Note: the PDK is modified. The flow below ran on ASAP7 with modified .lib files, in which the cells' delays, pin capacitances and power were randomly rescaled. The results are therefore not those of the original ASAP7. The other PDK files (.lef, .gds, wire RC) are unchanged.

[config.mk]
export PLATFORM = asap7
export DESIGN_NAME = vend_ctrl_param
export DESIGN_NICKNAME = d
export VERILOG_FILES = /design/src/rtl/vend_ctrl_param.sv
export SDC_FILE = /design/constraint.sdc
export NUM_CORES = 1
export LEC_CHECK = 0
export ABC_AREA = 1
export BC_NLDM_LIB_FILES = /design/modified/asap7sc7p5t_AO_RVT_FF_nldm_211120.lib /design/modified/asap7sc7p5t_INVBUF_RVT_FF_nldm_220122.lib /design/modified/asap7sc7p5t_OA_RVT_FF_nldm_211120.lib /design/modified/asap7sc7p5t_SIMPLE_RVT_FF_nldm_211120.lib /design/modified/asap7sc7p5t_SEQ_RVT_FF_nldm_220123.lib
export BUFFER_PORTS_ARGS = -buffer_cell BUFx2_ASAP7_75t_R
export CAP_MARGIN = 10
export CORE_MARGIN = 1
export CORE_UTILIZATION = 45
export CORNER = BC
export DETAILED_ROUTE_END_ITERATION = 10
export MAX_ROUTING_LAYER = M5
export PLACE_DENSITY = 0.73
export SLEW_MARGIN = 5
export SYNTH_ARGS = -nofsm -noshare
export SYNTH_HDL_FRONTEND = slang
export SYNTH_SLANG_ARGS = --single-unit
[constraint.sdc]
# times in ps, capacitances in fF
create_clock -name clk -period 320 [get_ports clk]
set_clock_uncertainty 15 [all_clocks]
set_input_delay 0 -clock clk [delete_from_list [all_inputs] [get_ports clk]]
set_output_delay 0 -clock clk [all_outputs]
set_load 0.5 [all_outputs]
[src/rtl/vend_ctrl_param.sv]
// Vending controller: coin credit, one-hot selection latch, vend and greedy change handshakes.
// Define AUTO_CANCEL_EN to refund automatically after TIMEOUT_CYC quiet cycles in COLLECT.
//
// state   | meaning
// IDLE    | no credit, waiting for a coin
// COLLECT | credit > 0, coins/selection/buy/cancel accepted
// VEND    | vend_valid held until vend_ready
// CHANGE  | chg_valid held per coin until chg_ready
module vend_ctrl_param #(
  parameter int N_PROD = 8,
  parameter int CREDIT_W = 12,
  parameter int MAX_CREDIT = 1000,
  parameter logic [N_PROD*CREDIT_W-1:0] PRICE_TABLE =
    {12'd575, 12'd400, 12'd450, 12'd350, 12'd350, 12'd300, 12'd200, 12'd100},
  parameter int TIMEOUT_CYC = 50_000_000,
  localparam int IDX_W = (N_PROD > 1) ? $clog2(N_PROD) : 1
) (
  input  logic                clk,
  input  logic                rst_n,
  input  logic                coin_valid,
  input  logic [1:0]          coin_type,
  input  logic [N_PROD-1:0]   sel,
  input  logic                buy,
  input  logic                cancel,
  output logic [CREDIT_W-1:0] credit,
  output logic [N_PROD-1:0]   sel_led,
  output logic                vend_valid,
  output logic [IDX_W-1:0]    vend_idx,
  input  logic                vend_ready,
  output logic                chg_valid,
  output logic [1:0]          chg_coin,
  input  logic                chg_ready,
  output logic                coin_rej,
  output logic                err_funds,
  output logic                busy
);

  typedef enum logic [1:0] {IDLE, COLLECT, VEND, CHANGE} state_t;

  localparam logic [CREDIT_W:0]   MAX_SUM = (CREDIT_W+1)'(MAX_CREDIT);
  localparam logic [CREDIT_W-1:0] C25  = CREDIT_W'(25);
  localparam logic [CREDIT_W-1:0] C50  = CREDIT_W'(50);
  localparam logic [CREDIT_W-1:0] C100 = CREDIT_W'(100);

  state_t state, state_nx;

  logic [CREDIT_W-1:0] coin_amt, price, chg_amt, vend_rem, chg_rem;
  logic [CREDIT_W:0]   coin_sum;
  logic [IDX_W-1:0]    sel_idx;
  logic collecting, coin_ok, can_buy, do_buy, do_cancel, buy_err;
  logic vend_hs, chg_hs, sel_hot, timeout;

  always_comb begin
    case (coin_type)
      2'b00:   coin_amt = C25;
      2'b01:   coin_amt = C50;
      2'b10:   coin_amt = C100;
      default: coin_amt = '0;
    endcase
  end

  always_comb begin
    sel_idx = '0;
    for (int k = 0; k < N_PROD; k++) begin
      if (sel[k]) sel_idx = IDX_W'(k);
    end
  end

  assign sel_hot    = ($countones(sel) == 1);
  assign collecting = (state == IDLE) || (state == COLLECT);
  assign coin_sum   = {1'b0, credit} + {1'b0, coin_amt};
  // A coin arriving together with buy/cancel is refused so the purchase decision sees stable credit.
  assign coin_ok    = coin_valid && collecting && (coin_type != 2'b11) &&
                      (coin_sum <= MAX_SUM) && !buy && !cancel;

  assign price      = PRICE_TABLE[int'(vend_idx)*CREDIT_W +: CREDIT_W];
  assign can_buy    = (sel_led != '0) && (credit >= price);
  assign do_cancel  = (state == COLLECT) && (cancel || timeout);
  assign do_buy     = (state == COLLECT) && buy && !cancel && can_buy;
  assign buy_err    = buy && !cancel && ((state == IDLE) || ((state == COLLECT) && !can_buy));

  assign vend_hs    = (state == VEND) && vend_ready;
  assign chg_hs     = (state == CHANGE) && chg_ready;
  assign chg_amt    = (credit >= C100) ? C100 : (credit >= C50) ? C50 : C25;
  assign vend_rem   = credit - price;
  assign chg_rem    = credit - chg_amt;

`ifdef AUTO_CANCEL_EN
  localparam int TO_W = (TIMEOUT_CYC > 2) ? $clog2(TIMEOUT_CYC) : 1;
  localparam logic [TO_W-1:0] TO_LOAD = TO_W'(TIMEOUT_CYC - 1);

  logic [TO_W-1:0]   to_cnt;
  logic [N_PROD-1:0] sel_q;
  logic              quiet;

  assign quiet = !(coin_valid || buy || cancel || (sel != sel_q));

  always_ff @(posedge clk or negedge rst_n) begin
    if (!rst_n) begin
      to_cnt <= TO_LOAD;
      sel_q  <= '0;
    end else begin
      sel_q <= sel;
      if ((state != COLLECT) || !quiet) to_cnt <= TO_LOAD;
      else if (to_cnt != '0)            to_cnt <= to_cnt - 1'b1;
    end
  end

  assign timeout = (state == COLLECT) && quiet && (to_cnt == '0);
`else
  assign timeout = 1'b0;
`endif

  always_ff @(posedge clk or negedge rst_n) begin
    if (!rst_n) state <= IDLE;
    else        state <= state_nx;
  end

  always_comb begin
    state_nx = state;
    case (state)
      IDLE:    if (coin_ok) state_nx = COLLECT;
      COLLECT: begin
        if (do_cancel)   state_nx = CHANGE;
        else if (do_buy) state_nx = VEND;
      end
      VEND:    if (vend_hs) state_nx = (vend_rem >= C25) ? CHANGE : IDLE;
      CHANGE:  if (chg_hs && (chg_rem < C25)) state_nx = IDLE;
      default: state_nx = IDLE;
    endcase
  end

  always_comb begin
    vend_valid = (state == VEND);
    chg_valid  = (state == CHANGE);
    busy       = (state == VEND) || (state == CHANGE);
    if (credit >= C100)     chg_coin = 2'b10;
    else if (credit >= C50) chg_coin = 2'b01;
    else                    chg_coin = 2'b00;
  end

  always_ff @(posedge clk or negedge rst_n) begin
    if (!rst_n) begin
      credit    <= '0;
      sel_led   <= '0;
      vend_idx  <= '0;
      coin_rej  <= 1'b0;
      err_funds <= 1'b0;
    end else begin
      coin_rej  <= coin_valid && !coin_ok;
      err_funds <= buy_err;

      // Residue below the smallest coin is forfeited on the way back to IDLE.
      if (coin_ok)      credit <= coin_sum[CREDIT_W-1:0];
      else if (vend_hs) credit <= (vend_rem >= C25) ? vend_rem : '0;
      else if (chg_hs)  credit <= (chg_rem >= C25) ? chg_rem : '0;

      if (do_cancel || vend_hs) begin
        sel_led <= '0;
      end else if (collecting && sel_hot && !do_buy) begin
        sel_led  <= sel;
        vend_idx <= sel_idx;
      end
    end
  end

endmodule

[asap7_excerpts/config.mk]
# Some lines of asap7/config.mk
# A value set with ?= is a default, which the design's own settings replace.
export DONT_USE_CELLS          = *x1p*_ASAP7* *xp*_ASAP7*
export DONT_USE_CELLS          += SDF* ICG*
export IO_PLACER_H             ?= M4
export IO_PLACER_V             ?= M5
export MIN_ROUTING_LAYER       ?= M2
export MIN_CLK_ROUTING_LAYER   ?= M4
export MAX_ROUTING_LAYER       ?= M7
[asap7_excerpts/tech.lef]
# Some lines of asap7/lef/asap7_tech_1x_201209.lef
LAYER M2
  TYPE ROUTING ;
  DIRECTION HORIZONTAL ;
  WIDTH 0.018 ;
  PITCH 0.045 0.036 ;
END M2
LAYER M3
  TYPE ROUTING ;
  DIRECTION VERTICAL ;
  PITCH 0.036 ;
  WIDTH 0.018 ;
END M3
LAYER M4
  TYPE ROUTING ;
  DIRECTION HORIZONTAL ;
  PITCH 0.048 ;
  WIDTH 0.024 ;
END M4
LAYER M5
  TYPE ROUTING ;
  DIRECTION VERTICAL ;
  PITCH 0.048 ;
  WIDTH 0.024 ;
END M5
LAYER M6
  TYPE ROUTING ;
  DIRECTION HORIZONTAL ;
  PITCH 0.064 ;
  WIDTH 0.032 ;
END M6
LAYER M7
  TYPE ROUTING ;
  DIRECTION VERTICAL ;
  PITCH 0.064 ;
  WIDTH 0.032 ;
  TYPE ROUTING ;
  DIRECTION VERTICAL ;
END M7
# Some lines of asap7/lef/asap7sc7p5t_28_R_1x_220121a.lef
SITE asap7sc7p5t
  CLASS CORE ;
  SIZE 0.054 BY 0.270 ;
END asap7sc7p5t
[asap7_excerpts/setRC.tcl]
# Some lines of asap7/setRC.tcl
# kohm/um and fF/um, for estimates until the routed wires are extracted.
set_layer_rc -layer M2 -resistance 4.62311E-02 -capacitance 1.84542E-01
set_layer_rc -layer M3 -resistance 3.63251E-02 -capacitance 1.53955E-01
set_layer_rc -layer M4 -resistance 2.03083E-02 -capacitance 1.89434E-01
set_layer_rc -layer M5 -resistance 1.93005E-02 -capacitance 1.71593E-01
set_layer_rc -layer M6 -resistance 1.18619E-02 -capacitance 1.76146E-01
set_layer_rc -layer M7 -resistance 1.25311E-02 -capacitance 1.47030E-01
set_wire_rc -signal -resistance 3.23151E-02 -capacitance 1.73323E-01
set_wire_rc -clock -resistance 5.13971E-02 -capacitance 1.44549E-01
[asap7_excerpts/modified/cells.lib]
/* Modified .lib (not the original ASAP7 values) */
/* An excerpt, not the whole library; the values are the modified ones that the flow read. Cells:
   for some kinds of gate, the type with the most total area after synthesis (run 1). Some cells of
   the worst setup path after layout (run 1) are included. Some of that path's arcs have their delay
   table, with only the index points near the path's slews and loads. Of an arc's conditions, only
   those that set its delay on the path are kept. Further tables are examples, with their first few
   index points only. All files have the units and conditions of the first. Everything else is left
   out. */
/* /design/modified/asap7sc7p5t_AO_RVT_FF_nldm_211120.lib (modified) */
library (asap7sc7p5t_AO_RVT_FF_nldm_211120) {
  delay_model : table_lookup;
  capacitive_load_unit (1,ff);
  leakage_power_unit : "1pW";
  time_unit : "1ps";
  voltage_unit : "1V";
  nom_voltage : 0.77;
  lu_table_template (delay_template_7x7_x1) {
    variable_1 : input_net_transition;
    variable_2 : total_output_net_capacitance;
  }
  cell (AO21x1_ASAP7_75t_R) {
    area : 0.08748;
    leakage_power () {
      value : 70.533;
    }
    pin (Y) {
      direction : output;
      function : "(A1 * A2) + (B)";
      max_capacitance : 46.08;
      timing () {
        related_pin : "B";
        timing_sense : positive_unate;
        timing_type : combinational;
        when : "(!A1 * A2)";
        cell_fall (delay_template_7x7_x1) {
          index_1 ("20, 40");
          index_2 ("0.72, 1.44, 2.88");
          values ( \
            "15.4609, 17.3363, 20.5697", \
            "18.2023, 20.1494, 23.4493" \
          );
        }
      }
    }
    pin (A1) {
      direction : input;
      capacitance : 0.868011;
    }
    pin (A2) {
      direction : input;
      capacitance : 0.887842;
    }
    pin (B) {
      direction : input;
      capacitance : 0.888248;
    }
  }
}
/* /design/modified/asap7sc7p5t_INVBUF_RVT_FF_nldm_220122.lib (modified) */
library (asap7sc7p5t_INVBUF_RVT_FF_nldm_211120) {
  lu_table_template (delay_template_7x7_x1) {
    variable_1 : input_net_transition;
    variable_2 : total_output_net_capacitance;
  }
  cell (BUFx6f_ASAP7_75t_R) {
    area : 0.1458;
    leakage_power () {
      value : 362.693;
    }
    pin (Y) {
      direction : output;
      function : "A";
      max_capacitance : 184.32;
      timing () {
        related_pin : "A";
        timing_sense : positive_unate;
        timing_type : combinational;
        cell_rise (delay_template_7x7_x1) {
          index_1 ("5, 10, 20");
          index_2 ("2.88, 5.76");
          values ( \
            "6.37237, 7.34063", \
            "7.27046, 8.23382", \
            "8.71553, 9.69006" \
          );
        }
      }
    }
    pin (A) {
      direction : input;
      capacitance : 1.85309;
    }
  }
  cell (INVx1_ASAP7_75t_R) {
    area : 0.04374;
    leakage_power () {
      value : 33.2685;
    }
    pin (Y) {
      direction : output;
      function : "!A";
      max_capacitance : 46.08;
    }
    pin (A) {
      direction : input;
      capacitance : 0.772599;
    }
  }
  cell (INVx3_ASAP7_75t_R) {
    area : 0.0729;
    pin (Y) {
      direction : output;
      function : "!A";
      max_capacitance : 92.16;
      timing () {
        related_pin : "A";
        timing_sense : negative_unate;
        timing_type : combinational;
        cell_fall (delay_template_7x7_x1) {
          index_1 ("10, 20, 40, 80");
          index_2 ("2.88, 5.76, 11.52, 23.04, 46.08");
          values ( \
            "4.20781, 5.84931, 8.73275, 14.5726, 26.2049", \
            "5.35407, 7.52011, 10.8629, 16.6739, 28.222", \
            "6.74479, 9.66082, 14.1153, 20.9175, 32.3368", \
            "8.43447, 12.3391, 18.2957, 27.2471, 40.8368" \
          );
        }
      }
    }
    pin (A) {
      direction : input;
      capacitance : 2.21418;
    }
  }
}
/* /design/modified/asap7sc7p5t_OA_RVT_FF_nldm_211120.lib (modified) */
library (asap7sc7p5t_OA_RVT_FF_nldm_211120) {
  lu_table_template (delay_template_7x7_x1) {
    variable_1 : input_net_transition;
    variable_2 : total_output_net_capacitance;
  }
  cell (OA21x2_ASAP7_75t_R) {
    area : 0.10206;
    pin (Y) {
      direction : output;
      function : "(A1 * B) + (A2 * B)";
      max_capacitance : 92.16;
      timing () {
        related_pin : "A1";
        timing_sense : positive_unate;
        timing_type : combinational;
        cell_fall (delay_template_7x7_x1) {
          index_1 ("10, 20");
          index_2 ("1.44, 2.88, 5.76");
          values ( \
            "16.7917, 19.0986, 22.9306", \
            "18.8369, 21.1366, 24.9406" \
          );
        }
      }
    }
    pin (A1) {
      direction : input;
      capacitance : 0.902801;
    }
    pin (A2) {
      direction : input;
      capacitance : 0.946795;
    }
    pin (B) {
      direction : input;
      capacitance : 0.929029;
    }
  }
  cell (OAI22x1_ASAP7_75t_R) {
    area : 0.1458;
    leakage_power () {
      value : 104.468;
    }
    pin (Y) {
      direction : output;
      function : "(!A1 * !A2) + (!B1 * !B2)";
      max_capacitance : 46.08;
    }
    pin (A1) {
      direction : input;
      capacitance : 1.74855;
    }
    pin (A2) {
      direction : input;
      capacitance : 1.94938;
    }
    pin (B1) {
      direction : input;
      capacitance : 1.61241;
    }
    pin (B2) {
      direction : input;
      capacitance : 1.82392;
    }
  }
}
/* /design/modified/asap7sc7p5t_SIMPLE_RVT_FF_nldm_211120.lib (modified) */
library (asap7sc7p5t_SIMPLE_RVT_FF_nldm_250407) {
  lu_table_template (delay_template_7x7) {
    variable_1 : input_net_transition;
    variable_2 : total_output_net_capacitance;
  }
  power_lut_template (power_template_7x7) {
    variable_1 : input_transition_time;
    variable_2 : total_output_net_capacitance;
  }
  cell (AND2x2_ASAP7_75t_R) {
    area : 0.08748;
    cell_leakage_power : 110.581;
    leakage_power () {
      value : 110.581;
    }
    pin (Y) {
      direction : output;
      function : "(A * B)";
      max_capacitance : 92.16;
    }
    pin (A) {
      direction : input;
      capacitance : 0.774772;
    }
    pin (B) {
      direction : input;
      capacitance : 0.790505;
    }
  }
  cell (AND3x1_ASAP7_75t_R) {
    area : 0.08748;
    pin (Y) {
      direction : output;
      function : "(A * B * C)";
      max_capacitance : 46.08;
      timing () {
        related_pin : "C";
        timing_sense : positive_unate;
        timing_type : combinational;
        cell_fall (delay_template_7x7) {
          index_1 ("20, 40");
          index_2 ("1.44, 2.88");
          values ( \
            "15.9825, 19.1594", \
            "19.6371, 22.867" \
          );
        }
      }
    }
    pin (A) {
      direction : input;
      capacitance : 0.895051;
    }
    pin (B) {
      direction : input;
      capacitance : 0.839052;
    }
    pin (C) {
      direction : input;
      capacitance : 0.884221;
    }
  }
  cell (FAx1_ASAP7_75t_R) {
    area : 0.20412;
    cell_leakage_power : 205.056;
    leakage_power () {
      value : 205.056;
    }
    pin (CON) {
      direction : output;
      function : "(!A * !B) + (!A * !CI) + (!B * !CI)";
      max_capacitance : 46.08;
    }
    pin (SN) {
      direction : output;
      function : "(A * B * !CI) + (A * !B * CI) + (!A * B * CI) + (!A * !B * !CI)";
      max_capacitance : 46.08;
      timing () {
        related_pin : "CI";
        timing_sense : non_unate;
        timing_type : combinational;
        cell_fall (delay_template_7x7) {
          index_1 ("5, 10, 20");
          index_2 ("1.44, 2.88");
          values ( \
            "25.4771, 38.4494", \
            "26.5128, 39.5299", \
            "28.6595, 41.73" \
          );
        }
      }
    }
    pin (A) {
      direction : input;
      capacitance : 2.10458;
    }
    pin (B) {
      direction : input;
      capacitance : 2.30924;
    }
    pin (CI) {
      direction : input;
      capacitance : 1.70083;
    }
  }
  cell (NAND2x1_ASAP7_75t_R) {
    area : 0.08748;
    cell_leakage_power : 54.0369;
    leakage_power () {
      value : 54.0369;
    }
    pin (Y) {
      direction : output;
      function : "(!A) + (!B)";
      max_capacitance : 46.08;
      internal_power () {
        related_pin : "B";
        rise_power (power_template_7x7) {
          index_1 ("5, 10");
          index_2 ("0.72, 1.44");
          values ( \
            "0.388488, 0.424743", \
            "0.354324, 0.385779" \
          );
        }
      }
    }
    pin (A) {
      direction : input;
      capacitance : 1.30557;
    }
    pin (B) {
      direction : input;
      capacitance : 1.30747;
    }
  }
  cell (NAND3x1_ASAP7_75t_R) {
    area : 0.16038;
    pin (Y) {
      direction : output;
      function : "(!A) + (!B) + (!C)";
      max_capacitance : 46.08;
      timing () {
        related_pin : "C";
        timing_sense : negative_unate;
        timing_type : combinational;
        cell_rise (delay_template_7x7) {
          index_1 ("5, 10");
          index_2 ("0.72, 1.44, 2.88");
          values ( \
            "6.42091, 7.62882, 9.97277", \
            "7.37624, 8.58952, 10.9469" \
          );
        }
      }
    }
    pin (A) {
      direction : input;
      capacitance : 1.71902;
    }
    pin (B) {
      direction : input;
      capacitance : 1.67217;
    }
    pin (C) {
      direction : input;
      capacitance : 1.61343;
    }
  }
  cell (NOR2x1_ASAP7_75t_R) {
    area : 0.08748;
    cell_leakage_power : 52.7538;
    leakage_power () {
      value : 52.7538;
    }
    pin (Y) {
      direction : output;
      function : "(!A * !B)";
      max_capacitance : 46.08;
      timing () {
        related_pin : "A";
        timing_sense : negative_unate;
        timing_type : combinational;
        cell_rise (delay_template_7x7) {
          index_1 ("5, 10, 20");
          index_2 ("0.72, 1.44");
          values ( \
            "5.69748, 7.28375", \
            "6.72087, 8.35777", \
            "8.03932, 9.99096" \
          );
        }
      }
    }
    pin (A) {
      direction : input;
      capacitance : 1.56879;
    }
    pin (B) {
      direction : input;
      capacitance : 1.59003;
    }
  }
  cell (OR2x2_ASAP7_75t_R) {
    area : 0.08748;
    cell_leakage_power : 106.799;
    leakage_power () {
      value : 106.799;
    }
    pin (Y) {
      direction : output;
      function : "(A) + (B)";
      max_capacitance : 92.16;
      timing () {
        related_pin : "A";
        timing_sense : positive_unate;
        timing_type : combinational;
        cell_rise (delay_template_7x7) {
          index_1 ("5, 10, 20");
          index_2 ("1.44, 2.88");
          values ( \
            "8.99873, 10.4826", \
            "9.98197, 11.462", \
            "11.8351, 13.3151" \
          );
        }
      }
    }
    pin (A) {
      direction : input;
      capacitance : 0.591343;
    }
    pin (B) {
      direction : input;
      capacitance : 0.589203;
    }
  }
  cell (TIEHIx1_ASAP7_75t_R) {
    area : 0.04374;
    cell_leakage_power : 0.908088;
    leakage_power () {
      value : 0.908088;
    }
    pin (H) {
      direction : output;
      function : "1";
    }
  }
  cell (XOR2x2_ASAP7_75t_R) {
    area : 0.16038;
    cell_leakage_power : 178.224;
    leakage_power () {
      value : 178.224;
    }
    pin (Y) {
      direction : output;
      function : "(A * !B) + (!A * B)";
      max_capacitance : 92.16;
      timing () {
        related_pin : "A";
        timing_sense : non_unate;
        timing_type : combinational;
        cell_rise (delay_template_7x7) {
          index_1 ("5, 10");
          index_2 ("1.44, 2.88");
          values ( \
            "12.2049, 13.5708", \
            "12.9801, 14.3483" \
          );
        }
      }
      internal_power () {
        related_pin : "B";
        rise_power (power_template_7x7) {
          index_1 ("5, 10, 20");
          index_2 ("1.44, 2.88, 5.76");
          values ( \
            "1.81153, 1.83045, 1.86166", \
            "1.79437, 1.81712, 1.84182", \
            "1.78466, 1.80599, 1.83366" \
          );
        }
      }
    }
    pin (A) {
      direction : input;
      capacitance : 1.20495;
    }
    pin (B) {
      direction : input;
      capacitance : 1.30891;
    }
  }
}
/* /design/modified/asap7sc7p5t_SEQ_RVT_FF_nldm_220123.lib (modified) */
library (asap7sc7p5t_SEQ_RVT_FF_nldm_220123) {
  lu_table_template (delay_template_7x7) {
    variable_1 : input_net_transition;
    variable_2 : total_output_net_capacitance;
  }
  power_lut_template (passive_power_template_7x1) {
    variable_1 : input_transition_time;
  }
  cell (DFFASRHQNx1_ASAP7_75t_R) {
    area : 0.37908;
    leakage_power () {
      value : 144.91;
    }
    pin (QN) {
      direction : output;
      function : "IQN";
      max_capacitance : 46.08;
      timing () {
        related_pin : "CLK";
        timing_sense : non_unate;
        timing_type : rising_edge;
        cell_rise (delay_template_7x7) {
          index_1 ("10, 20, 40");
          index_2 ("2.88, 5.76, 11.52, 23.04");
          values ( \
            "32.5267, 39.1064, 50.3264, 71.2144", \
            "34.3679, 40.9497, 52.1655, 73.0538", \
            "37.0392, 43.6204, 54.8317, 75.733" \
          );
        }
      }
    }
    pin (CLK) {
      direction : input;
      capacitance : 0.704413;
      internal_power () {
        when : "(!D * !RESETN * !SETN * !QN)";
        rise_power (passive_power_template_7x1) {
          index_1 ("5, 10");
          values ( \
            "0.41478, 0.408778" \
          );
        }
      }
    }
    pin (D) {
      direction : input;
      capacitance : 0.872801;
    }
    pin (RESETN) {
      direction : input;
      capacitance : 1.12407;
    }
    pin (SETN) {
      direction : input;
      capacitance : 1.63024;
    }
    ff (IQN,IQNN) {
      clear : "!SETN";
      clocked_on : "CLK";
      next_state : "!D";
      preset : "!RESETN";
    }
  }
}
The following results are with the modified .lib, not the original.
Use of the excerpt's cells after synthesis (run 1) --
Instances and area:
- NAND2x1 | count 121, total area 10.585 µm²
- DFFASRHQNx1 | count 27, total area 10.235 µm²
- XOR2x2 | count 41, total area 6.576 µm²
- NAND3x1 | count 27, total area 4.330 µm²
- INVx1 | count 91, total area 3.980 µm²
- AO21x1 | count 35, total area 3.062 µm²
- OAI22x1 | count 8, total area 1.166 µm²
- NOR2x1 | count 13, total area 1.137 µm²
- FAx1 | count 5, total area 1.021 µm²
- BUFx6f | count 5, total area 0.729 µm²
- OR2x2 | count 8, total area 0.700 µm²
- OA21x2 | count 6, total area 0.612 µm²
- AND2x2 | count 6, total area 0.525 µm²
- INVx3 | count 7, total area 0.510 µm²
- AND3x1 | count 4, total area 0.350 µm²
- TIEHIx1 | count 1, total area 0.044 µm²
- types not in the excerpt (22) | count 103, total area 12.801 µm²
- all cells | count 508, total area 58.364 µm²

Cell delays on the worst setup path of the routed design (run 1) --
With extracted wires. A load is pins plus wire; the timer also models wire resistance, so a delay can differ from the table's value at that load.
Start of the path: path type flip-flop to flip-flop, clock arrival at the launching flip-flop 25.6 ps
Arc by arc:
- DFFASRHQNx1 | arc CLK -> QN, edges rise -> rise, input wire delay 0.0 ps, input slew 15.7 ps, load 8.13 fF, arc delay 44.4 ps, arrival at the output 69.9 ps
- INVx3 | arc A -> Y, edges rise -> fall, input wire delay 0.7 ps, input slew 40.4 ps, load 7.83 fF, arc delay 10.7 ps, arrival at the output 81.3 ps
- OA21x2 | arc A1 -> Y, edges fall -> fall, input wire delay 0.5 ps, input slew 15.8 ps, load 3.06 fF, arc delay 20.4 ps, arrival at the output 102.3 ps
- NAND2x1 | arc B -> Y, edges fall -> rise, input wire delay 0.2 ps, input slew 11.5 ps, load 2.17 fF, arc delay 7.2 ps, arrival at the output 109.7 ps
- INVx1 | arc A -> Y, edges rise -> fall, input wire delay 0.2 ps, input slew 10.9 ps, load 0.73 fF, arc delay 3.9 ps, arrival at the output 113.8 ps
- AO32x1 | arc A2 -> Y, edges fall -> fall, input wire delay 0.1 ps, input slew 4.4 ps, load 2.19 fF, arc delay 20.9 ps, arrival at the output 134.7 ps
- AO21x1 | arc A1 -> Y, edges fall -> fall, input wire delay 0.1 ps, input slew 13.6 ps, load 1.07 fF, arc delay 15.1 ps, arrival at the output 150.0 ps
- OA21x2 | arc B -> Y, edges fall -> fall, input wire delay 0.1 ps, input slew 7.6 ps, load 1.02 fF, arc delay 11.8 ps, arrival at the output 161.9 ps
- INVx1 | arc A -> Y, edges fall -> rise, input wire delay 0.1 ps, input slew 6.6 ps, load 1.78 fF, arc delay 5.5 ps, arrival at the output 167.5 ps
- FAx1 | arc CI -> SN, edges rise -> fall, input wire delay 0.1 ps, input slew 8.3 ps, load 1.96 fF, arc delay 30.6 ps, arrival at the output 198.2 ps
- AND3x1 | arc C -> Y, edges fall -> fall, input wire delay 0.1 ps, input slew 30.7 ps, load 1.62 fF, arc delay 18.3 ps, arrival at the output 216.6 ps
- NAND3x1 | arc C -> Y, edges fall -> rise, input wire delay 0.1 ps, input slew 9.9 ps, load 0.79 fF, arc delay 7.5 ps, arrival at the output 224.2 ps
- INVx1 | arc A -> Y, edges rise -> fall, input wire delay 0.0 ps, input slew 8.8 ps, load 1.50 fF, arc delay 4.9 ps, arrival at the output 229.2 ps
- NAND2x1 | arc B -> Y, edges fall -> rise, input wire delay 0.1 ps, input slew 6.4 ps, load 2.86 fF, arc delay 7.3 ps, arrival at the output 236.6 ps
- NAND2x2 | arc B -> Y, edges rise -> fall, input wire delay 0.4 ps, input slew 13.2 ps, load 9.86 fF, arc delay 9.0 ps, arrival at the output 246.0 ps
- NAND2x1 | arc B -> Y, edges fall -> rise, input wire delay 1.6 ps, input slew 17.0 ps, load 3.26 fF, arc delay 10.1 ps, arrival at the output 257.6 ps
- INVx3 | arc A -> Y, edges rise -> fall, input wire delay 0.2 ps, input slew 14.9 ps, load 23.14 fF, arc delay 13.5 ps, arrival at the output 271.4 ps
- AO21x1 | arc B -> Y, edges fall -> fall, input wire delay 4.8 ps, input slew 32.4 ps, load 0.86 fF, arc delay 17.5 ps, arrival at the output 293.6 ps
- INVx1 | arc A -> Y, edges fall -> rise, input wire delay 0.1 ps, input slew 7.1 ps, load 1.41 fF, arc delay 5.0 ps, arrival at the output 298.7 ps
- NAND2x1 | arc A -> Y, edges rise -> fall, input wire delay 0.1 ps, input slew 7.0 ps, load 1.55 fF, arc delay 4.5 ps, arrival at the output 303.3 ps
- NAND2x1 | arc B -> Y, edges fall -> rise, input wire delay 0.1 ps, input slew 6.2 ps, load 0.99 fF, arc delay 4.3 ps, arrival at the output 307.8 ps
End of the path: data arrival time 307.9 ps, required time 322.5 ps, path slack 14.6 ps

The following results are with the modified .lib, not the original.
==> results of run 1 <==
-- layout make-up --
cell class / count / area [um^2] / area share
tap: 82 / 2.39 / 0.0341
sequential: 27 / 10.2 / 0.146
timing repair buffer: 124 / 9.20 / 0.131
inverter: 117 / 5.79 / 0.0826
multi-input combinational: 351 / 41.0 / 0.584
clock inverter: 1 / 0.0437 / 0.000624
tie: 27 / 1.18 / 0.0168
clock buffer: 3 / 0.306 / 0.00437
-- power by group through the flow --
stage          clock (mW)  combinational, mW  sequential [mW]
3_5_place_dp            0               2.67            0.348
6_report           0.0808               2.72            0.345
5_1_grt            0.0860               2.80            0.349
3_3_place_gp            0               2.65            0.348
4_1_cts            0.0822               2.72            0.345
2_1_floorplan           0               2.45            0.323
-- worst register-to-register path, stage by stage, from the launching register on --
cell         delay, ps
DFFASRHQNx1         44
INVx3               11
OA21x2              21
NAND2x1              7
INVx1                4
AO32x1              21
AO21x1              15
OA21x2              12
INVx1                6
FAx1                31
AND3x1              18
NAND3x1              8
INVx1                5
NAND2x1              7
NAND2x2              9
NAND2x1             12
INVx3               14
AO21x1              22
INVx1                5
NAND2x1              5
NAND2x1              4
-- worst max-delay path by stage --
stage	endpoint	slack, ps	cells past startpoint
2_1_floorplan	credit[7]	32	19
3_3_place_gp	credit[0]	24	22
3_5_place_dp	credit[4]	21	22
4_1_cts	credit[4]	19	20
5_1_grt	credit[3]	7	20
6_report	credit[3]	15	20
-- registers in the layout (all words and copies together), names as in the netlist --
name	count
vend_idx	3
err_funds	1
state	2
sel_led	8
coin_rej	1
credit	12
-- per-stage QoR --
stage | power, mW | setup WS [ps] | utilization
3_5_place_dp | 3.02 | 20.8 | 0.517
5_1_grt | 3.24 | 6.52 | 0.558
2_1_floorplan | 2.78 | 32.0 | -
4_1_cts | 3.14 | 19.4 | 0.558
6_report | 3.14 | 14.6 | 0.558
3_3_place_gp | 3.00 | 23.7 | 0.517
-- layer usage --
layer	wire length, um	vias up
M7	0	-
M6	0	0
M5	26	0
M4	75	31
M3	648	196
M2	463	2411
M1	-	1785
-- cell families (layout without fill, tap and decap cells) --
group,after synthesis,in the layout,synth area share
AOI/OAI and AO/OA,77,77,0.141
xor gates and xnor gates,50,50,0.138
adders and majority gates,7,7,0.0220
buffers and inverters,129,245,0.122
DFF,27,27,0.175
other,1,27,0.000749
and+or+nand+nor,217,217,0.401
-- placed cells by master, fill, tap and decap left out, drive strengths merged, types with 2 or more instances in the layout --
master and n:
OR3 5, XOR2 43, FA 5, BUF 127, OAI21 9, TIEHI 27
OR2 8, MAJ 2, AND4 3, OAI22 8, AND3 4, NAND2 140
DFFASRHQN 27, AO32 2, OA21 6, AO21 35, NOR2 16, OR5 2
INV 118, XNOR2 7, AND2 6, AOI21 12, NAND3 32, AOI22 2
==> flow_metrics.py, run 1 <==
metrics = {
    "sta": {
        "max_freq_mhz": 3270,
        "fin_tns_setup_ps": 0,
        "timing.hold.ws_ps": 0.978,
        "finalSetupViolCount": 0,
        "slew_headroom": 0.702,
        "tightest_slew_ps": 95.3,
        "fin_crit_sh": 0.954,
        "hold_viol": 0,
        "rsz0062_at_grt": "false",
        "period_minus_slack_ps": 305,
        "report.final.slew_viol_count": 0,
    },
    "logic_synthesis": {
        "async_flop_share": 1.00,
        "yosys-top-cells-count": "NAND2x1 (121), INVx1 (91), XOR2x2 (41)",
        "syn-mean-instance-area_um2": 0.115,
        "yosysSeqAreaShare": 0.175,
        "yosysMostFrequentCell": "NAND2x1",
        "synth_top_area_cell": "NAND2x1",
        "synth.distinct_cells": 38,
        "synth-main-ff-cell": "DFFASRHQNx1",
        "syn_area_um2": 58.4,
        "ys_seq_elements": 27,
        "syn_inst": 508,
        "synthTopCellsByArea": "NAND2x1 (18%), DFFASRHQNx1 (18%), XOR2x2 (11%)",
        "synth_top_area_frac": 0.181,
        "synth_warnings": 1,
    },
    "floorplan": {
        "start_util": 0.465,
        "die-area_um2": 179,
        "boundaryPins": 47,
        "core_um2": 126,
        "die_w_um": 13.4,
        "dieHeight_um": 13.4,
        "rows": 41,
    },
    "power_and_ir_drop": {
        "powerDensity_nw_per_um2": 44800,
        "switching_power_mw": 1.54,
        "pwr-share-seq": 0.110,
        "internal-power_mw": 1.60,
        "p_comb_frac": 0.865,
        "switching_share": 0.491,
        "clockPowerShare": 0.026,
        "p_leak_nw": 43.5,
        "peakVddDrop_uv": 9820,
    },
    "global_routing": {
        "use_m3": 0.192,
        "grt_pass1_vias": 4367,
        "grt_max_degree": 26,
        "grt_pass1_wl_mm": 1.99,
        "grt_use_m4": 0.0114,
        "grt_overflow": 0,
        "top_usage_layer": "M3",
        "grt_usage": 0.111,
        "grt_use_m2": 0.189,
    },
    "clock_tree": {
        "postCtsSetupBuffers": 0,
        "cts_num_sinks": 27,
        "cts_buffers": 3,
        "insertion_delay_ps": 26,
        "clockBufferDepth": 2,
        "clockRootBuffer": "BUFx4",
        "cts_tree": "built",
        "htreeDepth": 1,
        "cts_hold_buffers": 66,
        "clk_pin_slew_ps": 16,
        "cts_resized": 0,
    },
    "setup_path": {
        "cpPeakStageDelay_ps": 44,
        "reg2reg_depth": 20,
        "critical_path_arrival_ps": 308,
        "reg2reg_slack_ps": 15,
        "required_ps": 322,
        "critical-path-top-delay-family": "compound AO/OA/AOI/OAI gates",
        "worstSetupEndpointType": "flop",
        "startpoint": "credit[0]",
        "path_common_cell": "NAND2x1",
        "crit_slowest_cell": "DFFASRHQNx1",
        "r2r_start": "credit[0]",
        "critPathBufInv": 6,
        "crit_chain": "INVx3 > OA21x2 > NAND2x1 > INVx1 > AO32x1 > AO21x1 > OA21x2 > INVx1 > FAx1 > AND3x1 > NAND3x1 > INVx1 > NAND2x1 > NAND2x2 > NAND2x1 > INVx3 > AO21x1 > INVx1 > NAND2x1 > NAND2x1",
        "start_kind": "flop",
        "cp_max_fo": 18,
        "worstReg2RegEnd": "credit[3]",
        "critPathKind": "flop to flop",
    },
    "min_path": {
        "whs_path_depth": 9,
        "hp-class": "input port to flop",
        "worstHoldEndpoint": "state[1]",
        "hp-start": "chg_ready",
    },
    "route": {
        "via_count": 4423,
        "post_drt_wl_per_cell_um": 1.66,
        "firstDrtPassIters": 4,
        "drt_wl_total_mm": 1.21,
        "antenna_left": 0,
        "drc_errors": 0,
        "drt-initial-drc-count": 84,
        "viasPerCell": 6.04,
    },
    "placement": {
        "dp_hpwl_um": 973,
        "place_inst": 661,
        "gp_congestion": 0.646,
        "placed_area_um2": 64.9,
        "portBuffers": 46,
    },
    "job": {
        "maxCapViolCount": 0,
    },
    "layout": {
        "drive_gt1_frac": 0.386,
        "finalInstanceArea_um2": 70.1,
        "syn2layout_area_growth_pct": 20.1,
        "diodes": 0,
        "nets": 673,
        "fillCellCount": 670,
        "layout.cells.non_filler": 732,
    },
    "run_status": {
        "status": "completed",
    },
}
(Power assumes the default switching activity.)
==> run 2: changes to the inputs <==
Settings changed: CORE_UTILIZATION 45 to 59, PLACE_DENSITY 0.73 to 0.89.
The following results are with the modified .lib, not the original.
==> run 2 against run 1 <==
Compared with the run above:
- count of clock-buffer cells in the layout did not move
- via count increased by 4.2%
- critical endpoint is now vend_idx[0]
- sequential cell count unchanged
- register-to-register slack about the same
- utilization is 16 points higher
- routed wire length rose by 6.7%
- sequential power rose by 2%
- largest power group unchanged
- global-route usage is 3.9 points higher
- sequential share of layout area increased by 0.14 points
- combinational power barely moved
- power is 0.14% lower
- critical path depth rose by 4
==> flow_metrics.py, run 2 (synthesis gave the netlist of run 1 again) <==
metrics = {
    "route": {
        "antenna_left": 0,
        "drt_wl_total_mm": 1.29,
        "post_drt_wl_per_cell_um": 1.80,
        "drc_errors": 0,
        "via_count": 4609,
        "firstDrtPassIters": 4,
        "wl_m2_um": 412,
        "drt-initial-drc-count": 42,
        "viasPerCell": 6.42,
        "wl_m4_um": 118,
        "m3_length_um": 736,
    },
    "layout": {
        "fillCellCount": 452,
        "top_register": "credit",
        "syn2layout_area_growth_pct": 18.9,
        "final_common_cell": "NAND2x1",
        "largest_reg_flops": 12,
        "layout_common_cells": "NAND2x1 (121), BUFx2 (113), INVx1 (92)",
        "reg_top3": "credit (12), sel_led (8), vend_idx (3)",
        "drive_gt1_frac": 0.382,
        "utilization": 0.723,
        "diodes": 0,
        "nets": 669,
    },
    "job": {
        "maxCapViolCount": 0,
    },
    "global_routing": {
        "grt_usage": 0.149,
        "grt_pass1_wl_mm": 2.09,
        "grt_overflow": 0,
        "grt_pass1_vias": 4569,
        "grt_max_degree": 26,
    },
    "clock_tree": {
        "insertion_delay_ps": 26,
        "htreeDepth": 1,
        "cts_resized": 0,
        "cts_tree": "built",
        "postCtsSetupBuffers": 0,
        "clk_pin_slew_ps": 28,
        "clockBufferDepth": 2,
        "cts_hold_buffers": 64,
        "cts_num_sinks": 27,
        "clockRootBuffer": "BUFx2",
        "cts_buffers": 3,
    },
    "setup_path": {
        "required_ps": 324,
        "cp_max_fo": 14,
        "reg2reg_depth": 24,
        "reg2reg_slack_ps": 15,
        "crit_slowest_cell": "DFFASRHQNx1",
        "worstSetupEndpointType": "flop",
        "critPathKind": "flop to flop",
        "start_kind": "flop",
        "critPathBufInv": 5,
        "crit_chain": "NOR2x2 > NAND2x1 > INVx1 > NAND2x1 > FAx1 > INVx1 > FAx1 > INVx1 > NAND2x1 > NAND3x1 > NAND3x1 > NAND2x1 > NAND3x1 > NAND2x1 > NAND2x1 > NAND2x1 > OR2x2 > NAND3x1 > NAND2x1 > INVx2 > NAND2x2 > NAND2x1 > OAI21x1 > BUFx2",
        "critical_path_arrival_ps": 309,
        "cpPeakStageDelay_ps": 47,
        "critical-path-top-delay-family": "simple AND/OR/NAND/NOR gates",
        "path_common_cell": "NAND2x1",
        "worstReg2RegEnd": "vend_idx[0]",
        "r2r_start": "vend_idx[0]",
    },
    "power_and_ir_drop": {
        "switching_share": 0.498,
        "peakVddDrop_uv": 14500,
        "internal-power_mw": 1.58,
        "switching_power_mw": 1.56,
        "p_comb_frac": 0.866,
        "powerDensity_nw_per_um2": 45200,
        "pwr-share-seq": 0.112,
        "clockPowerShare": 0.022,
        "p_leak_nw": 43.2,
    },
    "floorplan": {
        "die_w_um": 11.9,
        "core_um2": 96.1,
        "rows": 36,
        "boundaryPins": 47,
        "dieHeight_um": 11.9,
        "die-area_um2": 143,
        "start_util": 0.608,
    },
    "placement": {
        "gp_congestion": 0.675,
        "dp_hpwl_mm": 1.00,
        "portBuffers": 46,
        "pre_cts_ws_ps": 21.0,
    },
    "sta": {
        "slew_headroom": 0.756,
        "hold_viol": 0,
        "fin_crit_sh": 0.953,
        "rsz0062_at_grt": "false",
        "period_minus_slack_ps": 305,
        "finalSetupViolCount": 0,
        "timing.hold.ws_ps": 1.52,
        "max_freq_mhz": 3280,
        "fin_tns_setup_ps": 0,
        "fin_ws_ps": 15.0,
        "tightest_slew_ps": 78.1,
        "report.final.slew_viol_count": 0,
    },
    "min_path": {
        "whs_path_depth": 7,
        "worstHoldEndpoint": "coin_rej",
        "hp-class": "input port to flop",
        "hp-start": "coin_valid",
    },
    "run_status": {
        "status": "completed",
    },
}
[run 2: how the worst max path moves through the flow]
| stage | start | to | slack (ps) | depth (start not counted) |
|---|---|---|---|---|
| after floorplan | credit[0] | credit[7] | 32 | 19 |
| after global placement | credit[0] | credit[1] | 25 | 20 |
| after detailed placement | credit[0] | credit[1] | 21 | 20 |
| after CTS | credit[0] | credit[2] | 19 | 20 |
| after global routing | vend_idx[0] | vend_idx[0] | 7 | 24 |
| final | vend_idx[0] | vend_idx[0] | 15 | 24 |
[run 2: final cells by class]
class | count | area [um^2] | share of cell area
tap | 72 | 2.10 | 0.0302
tie | 27 | 1.18 | 0.0170
inverter | 117 | 5.79 | 0.0834
multi-input combinational | 351 | 41.0 | 0.590
clock inverter | 1 | 0.0437 | 0.000630
sequential | 27 | 10.2 | 0.147
timing repair buffer | 120 | 8.89 | 0.128
clock buffer | 3 | 0.219 | 0.00315
[run 2: tightest hold or removal path: stages]
cell and delay [ps]:
BUFx2 6, BUFx2 7, BUFx2 7, BUFx2 8, BUFx2 7, AND2x2 11
BUFx2 7
[run 2: routing by layer]
layer	vias up	share of wire	global-route usage
M6	0	0	-
M3	289	0.57	0.280
M2	2513	0.32	0.233
M4	30	0.091	0.0193
M1	1777	-	-
M7	-	0	-
M5	0	0.020	0.0137
[run 2: metrics by stage]
| stage | std cells | power, mW | instance area (um^2) |
|---|---|---|---|
| final | 718 | 3.14 | 69.4 |
| after global routing | 718 | 3.21 | 69.4 |
| after CTS | 718 | 3.12 | 69.4 |
| after detailed placement | 650 | 3.02 | 64.5 |
| after global placement | 650 | 2.98 | 64.5 |
| after floorplan | 534 | 2.78 | 59.5 |
[run 2: power by group through the flow]
stage          Clock, mW  Sequential, mW  Combinational [mW]
2_1_floorplan          0           0.323                2.45
3_3_place_gp           0           0.352                2.63
3_5_place_dp           0           0.354                2.66
4_1_cts           0.0684           0.349                2.71
5_1_grt           0.0710           0.354                2.79
6_report          0.0691           0.351                2.72
==> run 3: changes to the inputs <==
Settings changed: CTS_BUF_LIST set to BUFx16f_ASAP7_75t_R, SLEW_MARGIN 5 to 20.
The following results are with the modified .lib, not the original.
==> run 3 against run 2 <==
Compared with the run above:
- largest cell class unchanged
- routed wire length fell by 2.6%
- the flow now finishes with violations (hold timing)
- critical path depth did not move
- highest routed layer unchanged
- combinational power barely moved
- count of clock-buffer cells in the layout did not move
- die area did not move
- via count fell by 2.0%
==> flow_metrics.py, run 3 (synthesis gave the netlist of run 1 again) <==
metrics = {
    "run_status": {
        "status": "finished with violations",
        "violations": "hold timing",
    },
    "layout": {
        "reg_top3": "credit (12), sel_led (8), vend_idx (3)",
        "nets": 651,
        "syn2layout_area_growth_pct": 18.0,
        "drive_gt1_frac": 0.365,
        "layout_common_cells": "NAND2x1 (121), INVx1 (92), BUFx2 (92)",
        "final_common_cell": "NAND2x1",
        "top_register": "credit",
        "largest_reg_flops": 12,
        "diodes": 0,
    },
    "clock_tree": {
        "htreeDepth": 1,
        "insertion_delay_ps": 22,
        "clk_pin_slew_ps": 17,
        "cts_buffers": 3,
        "clockRootBuffer": "BUFx16f",
        "cts_num_sinks": 27,
        "clockBufferDepth": 2,
        "cts_tree": "built",
    },
    "placement": {
        "dp_hpwl_mm": 1.00,
        "gp_congestion": 0.675,
        "pre_cts_ws_ps": 21.0,
        "portBuffers": 46,
    },
    "sta": {
        "fin_crit_sh": 0.959,
        "max_freq_mhz": 3260,
        "fin_tns_setup_ps": 0,
        "hold_viol": 2,
        "slew_headroom": 0.749,
        "period_minus_slack_ps": 307,
        "finalSetupViolCount": 0,
        "fin_ws_ps": 13.0,
        "tightest_slew_ps": 80.2,
        "report.final.slew_viol_count": 0,
        "timing.hold.ws_ps": -1.14,
        "rsz0062_at_grt": "false",
    },
    "route": {
        "drt-initial-drc-count": 76,
        "drt_wl_total_mm": 1.26,
        "drc_errors": 0,
        "via_count": 4518,
        "viasPerCell": 6.45,
        "post_drt_wl_per_cell_um": 1.80,
        "firstDrtPassIters": 4,
        "antenna_left": 0,
    },
    "setup_path": {
        "critical_path_arrival_ps": 307,
        "critPathKind": "flop to flop",
        "crit_chain": "NOR2x2 > NAND2x1 > INVx1 > NAND2x1 > FAx1 > INVx1 > FAx1 > INVx1 > NAND2x1 > NAND3x1 > NAND3x1 > NAND2x1 > NAND3x1 > NAND2x1 > NAND2x1 > NAND2x1 > OR2x2 > NAND3x1 > NAND2x1 > INVx2 > NAND2x2 > NAND2x1 > OAI21x1 > BUFx2",
        "path_common_cell": "NAND2x1",
        "critical-path-top-delay-family": "simple AND/OR/NAND/NOR gates",
        "critPathBufInv": 5,
        "crit_slowest_cell": "DFFASRHQNx1",
        "cpPeakStageDelay_ps": 46,
        "required_ps": 320,
        "start_kind": "flop",
        "cp_max_fo": 14,
        "worstSetupEndpointType": "flop",
    },
    "global_routing": {
        "top_usage_layer": "M3",
        "grt_max_degree": 28,
        "use_m3": 0.265,
        "grt_pass1_vias": 4482,
        "grt_use_m2": 0.233,
        "grt_pass1_wl_mm": 2.05,
        "grt_overflow": 0,
        "grt_use_m4": 0.0184,
        "grt_usage": 0.145,
    },
    "power_and_ir_drop": {
        "powerDensity_nw_per_um2": 46900,
        "peakVddDrop_uv": 14400,
        "p_leak_nw": 43.1,
    },
    "min_path": {
        "hp-class": "input port to flop",
    },
    "job": {
        "maxCapViolCount": 0,
    },
    "floorplan": {
        "core_um2": 96.1,
        "boundaryPins": 47,
        "rows": 36,
        "die-area_um2": 143,
        "start_util": 0.608,
        "dieHeight_um": 11.9,
        "die_w_um": 11.9,
    },
}
-- run 3: cell count changes in the layout (fill, tap and decap cells not counted) --
cell	before	now
BUFx16f	0	3
BUFx2	113	92
-- run 3: per-stage QoR --
stage                     cell area, um^2  cells  total power [mW]   util
after floorplan                      59.5    534              2.78      -
after global placement               64.5    650              2.98  0.671
after detailed placement             64.5    650              3.02  0.671
after CTS                            68.8    700              3.22  0.717
after global routing                 68.8    700              3.31  0.717
final                                68.8    700              3.23  0.717
-- run 3: tightest hold or removal path, stage by stage --
cell and delay (ps):
BUFx2 6, BUFx2 7, BUFx2 7, INVx1 9, BUFx2 10, OAI22x1 5
-- run 3: power by group --
part           total [mW]  switching [mW]  internal [mW]
Clock               0.170          0.0620          0.108
Combinational        2.71            1.40           1.31
Sequential          0.351           0.112          0.239
-- run 3: worst paths after layout --
check / startpoint / end / slack, ps / depth (start not counted)
max reg2reg: vend_idx[0] / vend_idx[0] / 13 / 24
min in group asynchronous: rst_n / credit[1] / 0.6 / 5
max: vend_idx[0] / vend_idx[0] / 13 / 24
min reg2reg: sel_led[2] / sel_led[2] / 17 / 1
min: sel[2] / sel_led[2] / -1 / 6
max in group asynchronous: rst_n / sel_led[7] / 271 / 5
-- run 3: repair_timing --
item / 4_1_cts / 5_1_grt
resized for setup: 0 / 0
setup buffers: 0 / 0
endpoints found under the hold margin: 42 / 0
hold buffers: 46 / 0
-- run 3: area by class of cell --
type                            instances  area, um^2
Multi-Input combinational cell        351        41.0
Sequential cell                        27        10.2
Fill cell                             462        27.2
Clock buffer                            3       0.962
Inverter                              117        5.79
Tie cell                               27        1.18
Timing Repair Buffer                  102        7.58
Tap cell                               72        2.10
Clock inverter                          1      0.0437
-- run 3: per-layer routing --
metal  routed length [um]  part of all wire
M2                    408              0.32
M3                    704              0.56
M4                    114             0.090
M5                     33             0.026
M6                      0                 0
M7                      0                 0
